--- config.mk ---
export PLATFORM = ihp-sg13g2
export DESIGN_NAME = spectro_ram_arbiter
export DESIGN_NICKNAME = d
export VERILOG_FILES = /design/src/rtl/spectro_ram_arbiter.sv
export SDC_FILE = /design/constraint.sdc
export NUM_CORES = 1
export LEC_CHECK = 0
export BUFFER_PORTS_ARGS = -buffer_cell sg13g2_buf_2
export CAP_MARGIN = 20
export CORE_ASPECT_RATIO = 0.7
export CORE_UTILIZATION = 50
export CTS_BUF_LIST = sg13g2_buf_16
export DETAILED_ROUTE_END_ITERATION = 8
export PLACE_DENSITY = 0.82
export SLEW_MARGIN = 20
export SYNTH_ARGS = -nofsm -noshare
export SYNTH_HDL_FRONTEND = slang
export SYNTH_SLANG_ARGS = --single-unit
--- constraint.sdc ---
create_clock -name clk -period 3.2 [get_ports clk]
set_input_delay 0 -clock clk [delete_from_list [all_inputs] [get_ports clk]]
set_output_delay 0 -clock clk [all_outputs]
set_load 0.1 [all_outputs]
--- src/rtl/spectro_ram_arbiter.sv ---
// rtl/spectro_ram_arbiter.sv - banked display RAM arbiter: reads win, colliding writes queue in a FIFO
// Optional same-cycle write bypass when FIFO is empty: define SPECTRO_ARB_WR_BYPASS_EN.
module spectro_ram_arbiter #(
  parameter int ADDRESS_WIDTH = 12,
  parameter int NO_BANKS      = 2,
  parameter int DATA_WIDTH    = 4,
  parameter int FIFO_DEPTH    = 8
) (
  input  logic                              clk,
  input  logic                              reset,
  input  logic                              wr_valid,
  input  logic [NO_BANKS-1:0]               wr_bank,
  input  logic [ADDRESS_WIDTH-1:0]          wr_addr,
  input  logic [DATA_WIDTH-1:0]             wr_data,
  input  logic                              rd_req,
  input  logic [NO_BANKS-1:0]               rd_bank,
  input  logic [ADDRESS_WIDTH-1:0]          rd_addr,
  output logic                              rd_valid,
  output logic [DATA_WIDTH-1:0]             rd_data,
  output logic [NO_BANKS-1:0]               ram_en,
  output logic [NO_BANKS-1:0]               ram_we,
  output logic [NO_BANKS*ADDRESS_WIDTH-1:0] ram_addr,
  output logic [DATA_WIDTH-1:0]             ram_wdata,
  input  logic [NO_BANKS*DATA_WIDTH-1:0]    ram_rdata,
  output logic                              fifo_full,
  output logic                              overflow
);

  localparam int PTR_W = $clog2(FIFO_DEPTH);
  localparam logic [PTR_W:0]   DEPTH_CNT = (PTR_W+1)'(FIFO_DEPTH);
  localparam logic [PTR_W:0]   CNT_ONE   = (PTR_W+1)'(1);
  localparam logic [PTR_W-1:0] PTR_ONE   = PTR_W'(1);

  logic [NO_BANKS-1:0]      fifo_bank [FIFO_DEPTH];
  logic [ADDRESS_WIDTH-1:0] fifo_addr [FIFO_DEPTH];
  logic [DATA_WIDTH-1:0]    fifo_data [FIFO_DEPTH];
  logic [PTR_W-1:0]         wr_ptr, rd_ptr;
  logic [PTR_W:0]           count, count_nxt;

  logic                     rd_go, wr_go, fifo_empty, full_now;
  logic                     pop, push, push_req, drop, bypass;
  logic [NO_BANKS-1:0]      rd_sel, wr_sel;
  logic [ADDRESS_WIDTH-1:0] wr_src_addr;
  logic [DATA_WIDTH-1:0]    wr_src_data;

  logic                     rd_pend_q;
  logic [NO_BANKS-1:0]      rd_bank_q;
  logic [DATA_WIDTH-1:0]    rd_mux;

  always_comb begin
    rd_go      = rd_req && (rd_bank != '0);
    rd_sel     = rd_go ? rd_bank : '0;
    wr_go      = wr_valid && (wr_bank != '0);
    fifo_empty = (count == '0);
    full_now   = (count == DEPTH_CNT);
    // Head stalls on a bank clash; younger entries never overtake it.
    pop        = !fifo_empty && ((fifo_bank[rd_ptr] & rd_sel) == '0);
`ifdef SPECTRO_ARB_WR_BYPASS_EN
    bypass     = wr_go && fifo_empty && ((wr_bank & rd_sel) == '0);
`else
    bypass     = 1'b0;
`endif
    push_req   = wr_go && !bypass;
    push       = push_req && (!full_now || pop);
    drop       = push_req && full_now && !pop;

    wr_sel      = '0;
    wr_src_addr = '0;
    wr_src_data = '0;
    if (pop) begin
      wr_sel      = fifo_bank[rd_ptr];
      wr_src_addr = fifo_addr[rd_ptr];
      wr_src_data = fifo_data[rd_ptr];
    end else if (bypass) begin
      wr_sel      = wr_bank;
      wr_src_addr = wr_addr;
      wr_src_data = wr_data;
    end

    count_nxt = count;
    if (push && !pop)
      count_nxt = count + CNT_ONE;
    else if (pop && !push)
      count_nxt = count - CNT_ONE;
  end

  always_comb begin
    ram_en    = rd_sel | wr_sel;
    ram_we    = wr_sel;
    ram_wdata = wr_src_data;
    ram_addr  = '0;
    for (int i = 0; i < NO_BANKS; i++) begin
      if (rd_sel[i])
        ram_addr[i*ADDRESS_WIDTH +: ADDRESS_WIDTH] = rd_addr;
      else if (wr_sel[i])
        ram_addr[i*ADDRESS_WIDTH +: ADDRESS_WIDTH] = wr_src_addr;
    end
  end

  always_comb begin
    rd_mux = '0;
    for (int i = 0; i < NO_BANKS; i++)
      if (rd_bank_q[i])
        rd_mux = ram_rdata[i*DATA_WIDTH +: DATA_WIDTH];
  end

  always_ff @(posedge clk) begin
    if (push) begin
      fifo_bank[wr_ptr] <= wr_bank;
      fifo_addr[wr_ptr] <= wr_addr;
      fifo_data[wr_ptr] <= wr_data;
    end
  end

  always_ff @(posedge clk) begin
    if (reset) begin
      wr_ptr    <= '0;
      rd_ptr    <= '0;
      count     <= '0;
      fifo_full <= 1'b0;
      overflow  <= 1'b0;
      rd_pend_q <= 1'b0;
      rd_bank_q <= '0;
      rd_valid  <= 1'b0;
      rd_data   <= '0;
    end else begin
      if (push)
        wr_ptr <= wr_ptr + PTR_ONE;
      if (pop)
        rd_ptr <= rd_ptr + PTR_ONE;
      count     <= count_nxt;
      fifo_full <= (count_nxt == DEPTH_CNT);
      if (drop)
        overflow <= 1'b1;
      // RAM output appears the cycle after the access; register it once more.
      rd_pend_q <= rd_go;
      rd_bank_q <= rd_sel;
      rd_valid  <= rd_pend_q;
      if (rd_pend_q)
        rd_data <= rd_mux;
    end
  end

endmodule

==> results.md, run 1 <==
* Metal4 wire len at roughly 410 um
* Gr usage total at about 8.4%
* Clock sink count at 167
* Critical path's slowest cell: a22oi_1
* Iteration-0 DRC count of the detailed router at 238
* Via count at 5374
* Hold Fails Final Rpt at 0
* First drt pass iteration count at 6
* Post-layout util at 66.3%
* Total power at 0.00777 W
* Most used cell, CP: buf_1
* CTS root buffer: buf_16
* Yosys warning total at 1
* Post-synth top cells: dfrbpq_1, mux2_1, buf_1
* Metal3 wire len at 12600 um
* Core ar. at 0.0288 mm^2
* Boundary Pins at 83
* Status: complete, but fails checks
* Slowest stage delay, CP at 0.32 ns
* Min-delay worst type: in -> reg
* DR vias/cell at 5.75
* RSZ-0062 raised after global routing: no
* Critical Path Fanout Max at 8
* Number of global-route vias before repair at ~5800
* DIE WIDTH at ~240 um
* Routed len/inst at 28.7 um
* Leak Pwr at 777 nW
* Diodes inserted at 0
* FP Rows at 37
* Final setup violation count at 0
* Post-cts resize count at 0
* Gr ovfl total at 0
* Mapped Cells at about 620
* Max_slew headroom at 83.5%
* Worst hold margin at 0.0271 ns
* Area grow syn2layout at 27.8%
* Post-DP HPWL at 18800 um
* Metal2 wire length at 13800 um
* Post-CTS Setup Inserts at 0
* Die Ht at 180 um
* Total Wirelength at approximately 27000 um
* CP endpoint kind: register
* Critical Path Start Type: register
* Drt drc at 0
* Crit share post-route at 83.4%
* Worst slew pin tran at 0.414 ns
* CTS tree: built
* Max-cap viol count at 0
* Post-layout min period at 2.67 ns
* Number of hold buffers added after cts at 26
* Cell accounting for the most synthesized area: dfrbpq_1
* Synth top area share at between 50 and 60%
* Final TNS setup at 0 ns
* Share of cells above drive strength 1 at 14.6%
* N_taps at 0
* First-pass GRT wire length at 41600 um
* Worst EP arrival at approximately 2.8 ns
* Clock buffer depth at 3
* Pwr/cell area at 407 mW/mm^2
* Post-route ant nets at 0
* Failing checks: fanout limit
* Yosys reg bits at 167
* Final Wtd Congestion at 0.465
* Pins over their fanout limit at 1
* Die area at 0.0434 mm^2
* IO buf count at ~80
* Crit-path cells: buf_1, mux2_1, mux4_1, a22oi_1, o21ai_1, buf_1, buf_1, nor3_2, buf_1, mux2_1
* Post-Syn Area per Cell at ~24 um^2
* Unique masters post-synth at 33
* Max VDD drop at 0.0121 V
* Sequential area share after synthesis at 54.7%
* Max frequency at 375 MHz
* Max H-tree Level at 5
* Reg clk slew, reported paths at around 0.020 ns
* Most frequent cell after synthesis: dfrbpq_1
* TritonCTS Buffers at around 50
* Max-slew violations at 0
* Initial Util at 51.9%
* Antenna violations before repair at 0
* Pin count of the biggest net entering global routing at 17
* Worst clock skew at approximately 0.0057 ns
* Top_reg_cell synth: dfrbpq_1
* WS Path Type: reg -> reg
* Largest cells by area after synthesis: dfrbpq_1, mux2_1, mux4_1
* Data required, critical path at 3.37 ns
* Layout net count at 973
* Synthesized area at ~0.015 mm^2
* Worst-Skew Late Latency at 0.29 ns
-- worst paths after layout --
path              slack (ns)         endpoint  cells after the start    startpoint
setup reg to reg        0.53  fifo_addr[3][7]                     10      register
setup / recovery        0.53  fifo_addr[3][7]                     10      register
hold / removal          0.03       rd_data[3]                      5  ram_rdata[7]
hold reg to reg         0.27         rd_valid                      1     rd_pend_q
-- area by class of cell --
cell class / instances / area (um^2)
Multi-Input combinational cell: 380 / 5880
Clock inverter: 7 / 38.1
Fill cell: 1237 / 9710
Sequential cell: 167 / 8180
Clock buffer: 49 / 2220
Timing Repair Buffer: 157 / 1520
Inverter: 7 / 38.1
Tie cell: 167 / 1210
-- registers in the layout, summed over array words and instances (netlist names), named ones only --
register	count
rd_pend_q	1
rd_valid	1
overflow	1
fifo_data	32
wr_ptr	3
count	4
rd_bank_q	2
rd_ptr	3
rd_data	4
fifo_full	1
fifo_bank	16
fifo_addr	96
-- layout by cell type (no fill, tap or decap), types with 14 or more instances in the layout --
cell type      netlist  layout
a21oi_1             23      23
buf_1               49      49
buf_16               4      49
buf_2                0      82
dfrbpq_1           167     167
dlygate4sd3_1        0      26
inv_1                7      14
mux2_1             156     156
mux4_1              34      34
nand2_1             43      43
nor2_1              22      22
nor2b_1             19      19
o21ai_1             32      32
tiehi                1     167
-- where the power goes --
group	internal (W)	switching, W
Sequential	0.00331	0.000143
Clock	0.00222	0.000823
Combinational	0.000633	0.000641
Total	0.00616	0.00161
-- per-stage QoR --
stage                     area, um^2  setup slack, ns  std cells
after floorplan                16200             1.31        790
after global placement         16400            0.706        852
after detailed placement       16400            0.553        852
after CTS                      19100            0.528        934
after global routing           19100            0.298        934
final                          19100            0.531        934
-- worst max-delay path, delay by kind of cell (launching register included) --
family	cells	cell delay (ns)
compound gates	2	0.52
buf+inv	4	0.84
mux	3	0.68
simple gates	1	0.25
flops	1	0.26
-- per-layer routing --
metal	global-route usage, %	up-vias	part of all wire [%]
Metal3	14.2	72	47
Metal4	0	0	1.5
Metal5	0	-	0
Metal2	20.3	2469	52
Metal1	-	2833	-
-- kinds of logic after synthesis --
logic type | share of synthesized area [%]
muxes | 27.6
DFF | 54.7
and+or+nand+nor | 7.19
buffers and inverters | 5.89
AOI/OAI and AO/OA | 4.04
xor gates and xnor gates | 0.486
other | 0.0486
Note: power is estimated with default switching activity, not from simulation.
==> run 2: changes to the inputs <==
clock period = 2.5 ns   (was 3.2 ns; I/O delays follow)
==> run 2 against run 1 <==
The flow still finishes with violations (fanout limit). Global-route usage shrank 0.079 points. Largest power group unchanged. Core utilization grew 0.069 points. Worst hold slack gained 0.0038 ns. Final cell count grew 0.11%. Via count shrank 2.9%. Clock-buffer cell count is the same. Die area is the same. Clock power grew 28%. Critical path depth shrank 3.
==> results.md, run 2 (synthesized netlist as in run 1, its figures left out) <==
* Status: complete, but fails checks
* Failing checks: fanout limit
* Most frequent cells in the layout: dfrbpq_1, tiehi, mux2_1, buf_2, buf_16
* Total Wirelength at 26400 um (-1.8%)
* Post-route ant nets at 0 (unchanged)
* Final setup violation count at 0 (unchanged)
* Clock sink count at 167 (unchanged)
* R2R setup slack at 0.28 ns (-0.25 ns)
* Layout net count at 974 (+0.10%)
* Final Wtd Congestion at 0.465 (-0.15%)
* WS Path Type: reg -> out
* Worst EP arrival at 2.29 ns (-0.55 ns)
* R2R cell count at 8 (-2)
* Critical path's slowest cell: buf_1
* Max VDD drop at 0.0138 V (+14%)
* Worst-Skew Late Latency at 0.28 ns (about the same)
* Share of cells above drive strength 1 at 15.3% (+0.73 points)
* Data required, critical path at 2.50 ns (-0.87 ns)
* Crit share post-route at 91.4%
* N_taps at 0 (unchanged)
* Core ar. at 0.0288 mm^2 (unchanged)
* Initial Util at 51.9% (unchanged)
* Die Ht at 180 um (unchanged)
* Leak Pwr at 775 nW (-0.28%)
* Routed len/inst at 28.2 um (-1.9%)
* Boundary Pins at 83 (unchanged)
* IO buf count at 82 (unchanged)
* First-pass GRT wire length at 41300 um (-0.52%)
* Gr ovfl total at 0 (unchanged)
* Post-cts resize count at 0 (unchanged)
* Reg clk slew, reported paths at 0.02 ns (about the same)
* Worst clock skew at 0.00636 ns (+0.000662 ns)
* Pins over their fanout limit at 1 (unchanged)
* Number of global-route vias before repair at 5839 (+0.17%)
* Critical Path Fanout Max at 8 (unchanged)
* Critical Path Start Type: register
* Most used cell, CP: buf_1
* Final TNS setup at 0 ns (unchanged)
* Max reg flops at 96 (unchanged)
* Hold Fails Final Rpt at 0 (unchanged)
* Pwr/cell area at 520 mW/mm^2 (+28%)
* Top reg by flops: fifo_addr
* First drt pass iteration count at 4 (-2)
* TritonCTS Buffers at 49 (unchanged)
* Min-delay worst type: in -> reg
* Worst slew pin tran at 0.443 ns (+0.0297 ns)
* Max_slew headroom at 82.3% (-1.2 points)
* Area grow syn2layout at 27.9%
* Iteration-0 DRC count of the detailed router at 170 (-29%)
* Post-layout min period at 2.29 ns
* Top Registers: fifo_addr (96), fifo_data (32), fifo_bank (16)
* Max-cap viol count at 0 (unchanged)
* Max frequency at roughly 440 MHz
* Via count at 5218 (-2.9%)
* Worst hold margin at 0.0309 ns (+0.00381 ns)
* Drt drc at 0 (unchanged)
* R2r endpoint: fifo_addr[5][5]
* CTS tree: built
* Post-CTS Setup Inserts at 0 (unchanged)
* Die area at 0.0434 mm^2 (unchanged)
* Slowest stage delay, CP at 0.41 ns (+0.09 ns)
* CTS root buffer: buf_16
* Hold path start: ram_rdata[4]
* FP Rows at 37 (unchanged)
* Antenna violations before repair at 0 (unchanged)
* DIE WIDTH at 242 um (unchanged)
* Max H-tree Level at 5 (unchanged)
* Hold path cells at 5 (unchanged)
* Post-DP HPWL at 18900 um (+0.33%)
* Clock buffer depth at 3 (unchanged)
* RSZ-0062 raised after global routing: no
* Crit-path cells: buf_1, buf_1, mux4_1, nor2b_1, a21oi_1, o21ai_1, buf_2
* Diodes inserted at 0 (unchanged)
* Max-slew violations at 0 (unchanged)
* CP endpoint kind: output port
* Gr usage total at 8.36% (-0.079 points)
* Hold path endpoint: rd_data[0]
* Pin count of the biggest net entering global routing at 17 (unchanged)
* DR vias/cell at 5.58 (-3.0%)
run 2: stage by stage:
stage          total power [W]  cells  worst slack [ns]  utilization [%]  cell area [um^2]
2_1_floorplan          0.00572    790             0.612                -             16200
3_3_place_gp           0.00601    853             0.339             57.0             16400
3_5_place_dp           0.00604    853             0.262             57.0             16400
4_1_cts                0.00996    935             0.176             66.4             19100
5_1_grt                 0.0102    935            0.0907             66.4             19100
6_report               0.00994    935             0.215             66.4             19100
run 2: timing repair:
item                       4_1_cts  5_1_grt
setup endpoints to repair        0        0
hold buffers                    26        0
hold endpoints to repair       138        0
run 2: worst max-delay path, delay by kind of cell (launching register included):
kind,cells,cell delay (ns)
multiplexers,1,0.34
AO/OA/AOI/OAI,2,0.24
AND/OR/NAND/NOR,1,0.09
flip-flops,1,0.35
buffers and inverters,3,0.99
run 2: final cells by class:
class                   instances  area [um^2]
repair buffers                158         1540
inverters                       7         38.1
clock buffers                  49         2220
multi-input cells             380         5880
tie cells                     167         1210
flip-flops and latches        167         8180
clock inverters                 7         38.1
fillers                      1234         9690
run 2: worst max-delay path by stage:
stage	start	endpoint	slack (ns)	cells after the start
after detailed placement	register	fifo_addr[5][4]	0.26	8
after global placement	register	fifo_addr[5][5]	0.34	8
after global routing	register	fifo_addr[5][5]	0.09	8
final	register	ram_addr[14]	0.21	7
after CTS	register	ram_addr[13]	0.18	7
after floorplan	register	ram_addr[15]	0.61	9
run 2: where the power goes:
group	switching, W	internal, W	total [W]
Combinational	0.000813	0.000812	0.00163
Sequential	0.000191	0.00424	0.00443
Clock	0.00105	0.00284	0.00389
Total	0.00205	0.00789	0.00994
run 2: layer usage:
| layer | up-vias | GRT usage (%) | wire [um] |
|---|---|---|---|
| Metal5 | - | 0 | 6 |
| Metal3 | 53 | 14.4 | 12700 |
| Metal2 | 2335 | 19.3 | 13200 |
| Metal1 | 2828 | - | - |
| Metal4 | 2 | 0.383 | 462 |
==> run 3: changes to the inputs <==
CTS_BUF_LIST = sg13g2_buf_4 sg13g2_buf_8   (was sg13g2_buf_16)
==> run 3 against run 2 <==
The run still ends with fanout limit unresolved. Sequential share of layout area increased by 2.4 points. Design area decreased by 5.4%. First-iteration DRC count increased by 26%. Wire length decreased by 2.8%. Clock power decreased by 42%. Critical endpoint unchanged. Largest power group unchanged. Highest routed layer is now Metal4.
==> results.md, run 3 (synthesized netlist as in run 1, its figures left out) <==
* Leak Pwr at 802 nW (+3.5%)
* Total Wirelength at 25600 um (-2.8%)
* Gr ovfl total at 0 (unchanged)
* Slowest stage delay, CP at 0.43 ns (+0.02 ns)
* Crit path max-delay family: buffers and inverters
* Max VDD drop at 0.0128 V (-7.6%)
* Worst hold margin at 0.0173 ns (-0.0136 ns)
* Iteration-0 DRC count of the detailed router at 214 (+26%)
* Min-delay worst type: in -> reg
* WS Path Type: reg -> out
* Initial Util at 51.9% (unchanged)
* Final Wtd Congestion at 0.465 (unchanged)
* Clock sink count at 167 (unchanged)
* CP endpoint kind: output port
* Net Sw Frac at 21.7% (+1.1 points)
* Post-layout min period at 2.33 ns (+0.0403 ns)
* Die area at 0.0434 mm^2 (unchanged)
* Dpl ws at 0.262 ns (unchanged)
* Crit-path cells: buf_1, buf_1, mux4_1, nor2b_1, a21oi_1, o21ai_1, buf_2
* Crit share post-route at 93.0% (+1.6 points)
* Failing checks: fanout limit
* Critical Path Start Type: register
* Flop pwr share at 53.3% (+8.8 points)
* TritonCTS Buffers at 49 (unchanged)
* Clock buffer depth at 3 (unchanged)
* DIE WIDTH at 242 um (unchanged)
* Critical path's slowest cell: buf_1
* Worst-Skew Late Latency at 0.30 ns (+0.02 ns)
* Number of global-route vias before repair at 5781 (-0.99%)
* Max frequency at 430 MHz (-1.7%)
* Worst slew pin tran at 0.437 ns (-0.00650 ns)
* Fillers at 1338 (+8.4%)
* Hold Fails Final Rpt at 0 (unchanged)
* Max H-tree Level at 5 (unchanged)
* Max reg flops at 96 (unchanged)
* Comb pwr share at 19.5% (+3.2 points)
* Pins over their fanout limit at 1 (unchanged)
* Via count at 5207 (-0.21%)
* Core ar. at 0.0288 mm^2 (unchanged)
* Critical Path Fanout Max at 8 (unchanged)
* Die Ht at 180 um (unchanged)
* Gr usage total at 8.12% (-0.24 points)
* Reg clk slew, reported paths at 0.03 ns (about the same)
* CTS tree: built
* Max_slew headroom at 82.6% (+0.26 points)
* Placed Area at 0.0164 mm^2 (unchanged)
* Boundary Pins at 83 (unchanged)
* Clk network pwr share at 27.1% (-12 points)
* Most used cell, CP: buf_1
* Drt drc at 0 (unchanged)
* Pwr/cell area at 458 mW/mm^2 (-12%)
* First-pass GRT wire length at 40400 um (-2.2%)
* Metal2 wire length at 12700 um (-3.6%)
* N_taps at 0 (unchanged)
* Final setup violation count at 0 (unchanged)
* Post-DP HPWL at 18900 um (unchanged)
* Post-route ant nets at 0 (unchanged)
* CTS root buffer: buf_8
* IO buf count at 82 (unchanged)
* DR vias/cell at 5.56 (-0.42%)
* Worst clock skew at 0.00792 ns (+0.00155 ns)
* Top Registers: fifo_addr (96), fifo_data (32), fifo_bank (16)
* RSZ-0062 raised after global routing: no
* Worst EP arrival at 2.33 ns (+0.04 ns)
* Max-slew violations at 0 (unchanged)
* WP buf/inv at 3 (unchanged)
* Setup ws final at 0.174 ns (-0.0403 ns)
* Post-cts resize count at 0 (unchanged)
* First drt pass iteration count at 4 (unchanged)
* Diodes inserted at 0 (unchanged)
* Switching power at 0.00180 W (-12%)
* Metal3 wire len at 12500 um (-1.6%)
* Power Internal at 0.00649 W (-18%)
* Layout net count at 976 (+0.21%)
* Share of cells above drive strength 1 at 15.3% (-0.033 points)
* Area grow syn2layout at 21.0%
* Max-cap viol count at 0 (unchanged)
* Pin count of the biggest net entering global routing at 17 (unchanged)
* FP Rows at 37 (unchanged)
* Most frequent cells in the layout: dfrbpq_1, tiehi, mux2_1, buf_2, buf_8
* Final TNS setup at 0 ns (unchanged)
* Post-route cell area at 0.0181 mm^2 (-5.4%)
* Top reg by flops: fifo_addr
* Data required, critical path at 2.50 ns (about the same)
* Routed len/inst at 27.4 um (-3.0%)
* Status: complete, but fails checks
* Metal4 wire len at 404 um (-13%)
* Antenna violations before repair at 0 (unchanged)
==> run 3: cell types whose count changed in the layout (fill, tap and decap cells not counted), sizes merged <==
| cell | change |
|---|---|
| dlygate4sd3 | +2 |
==> run 3: worst register-to-register path, stage delays in order, from the launching register on <==
cell and delay (ns):
dfrbpq_1 0.25, buf_1 0.21, mux2_1 0.20, mux4_1 0.23, a22oi_1 0.14, o21ai_1 0.23
nor3_2 0.41, buf_1 0.25, mux2_1 0.19
==> run 3: final timing paths <==
| kind | startpoint | endpoint | slack, ns | depth (start not counted) |
|---|---|---|---|---|
| setup reg to reg | register | fifo_addr[7][5] | 0.25 | 8 |
| hold reg to reg | rd_pend_q | rd_valid | 0.27 | 1 |
| setup / recovery | register | ram_addr[14] | 0.17 | 7 |
| hold / removal | ram_rdata[7] | rd_data[3] | 0.02 | 5 |
==> run 3: area by class of cell <==
| cell class | instances | area (um^2) | share of cell area, % |
|---|---|---|---|
| Sequential cell | 167 | 8180 | 45.3 |
| Multi-Input combinational cell | 380 | 5880 | 32.5 |
| Timing Repair Buffer | 160 | 1580 | 8.72 |
| Tie cell | 167 | 1210 | 6.70 |
| Clock buffer | 49 | 1160 | 6.39 |
| Clock inverter | 7 | 38.1 | 0.211 |
| Inverter | 7 | 38.1 | 0.211 |
==> run 3: repair_timing <==
| action | in CTS | in global routing |
|---|---|---|
| setup buffers | 0 | 0 |
| endpoints found under the hold margin | 140 | 1 |
| hold buffers | 27 | 1 |
==> run 3: metrics by stage <==
step / utilization (%) / std cells / power [W]
2_1_floorplan: - / 790 / 0.00572
3_3_place_gp: 57.0 / 853 / 0.00601
3_5_place_dp: 57.0 / 853 / 0.00604
4_1_cts: 62.7 / 936 / 0.00831
5_1_grt: 62.8 / 937 / 0.00858
6_report: 62.8 / 937 / 0.00829
==> run 3: power groups by stage <==
| stage | logic, W | registers, W | clock network, W |
|---|---|---|---|
| after global placement | 0.00156 | 0.00445 | 0 |
| after CTS | 0.00162 | 0.00442 | 0.00226 |
| after global routing | 0.00173 | 0.00446 | 0.00239 |
| final | 0.00162 | 0.00442 | 0.00225 |
| after floorplan | 0.00135 | 0.00437 | 0 |
| after detailed placement | 0.00159 | 0.00445 | 0 |
==> run 3: per-layer routing <==
layer	up-vias	part of all wire (%)	global-route usage, %
Metal1	2837	-	-
Metal2	2315	50	18.4
Metal3	55	49	14.3
Metal4	0	1.6	0.228
Metal5	-	0	0
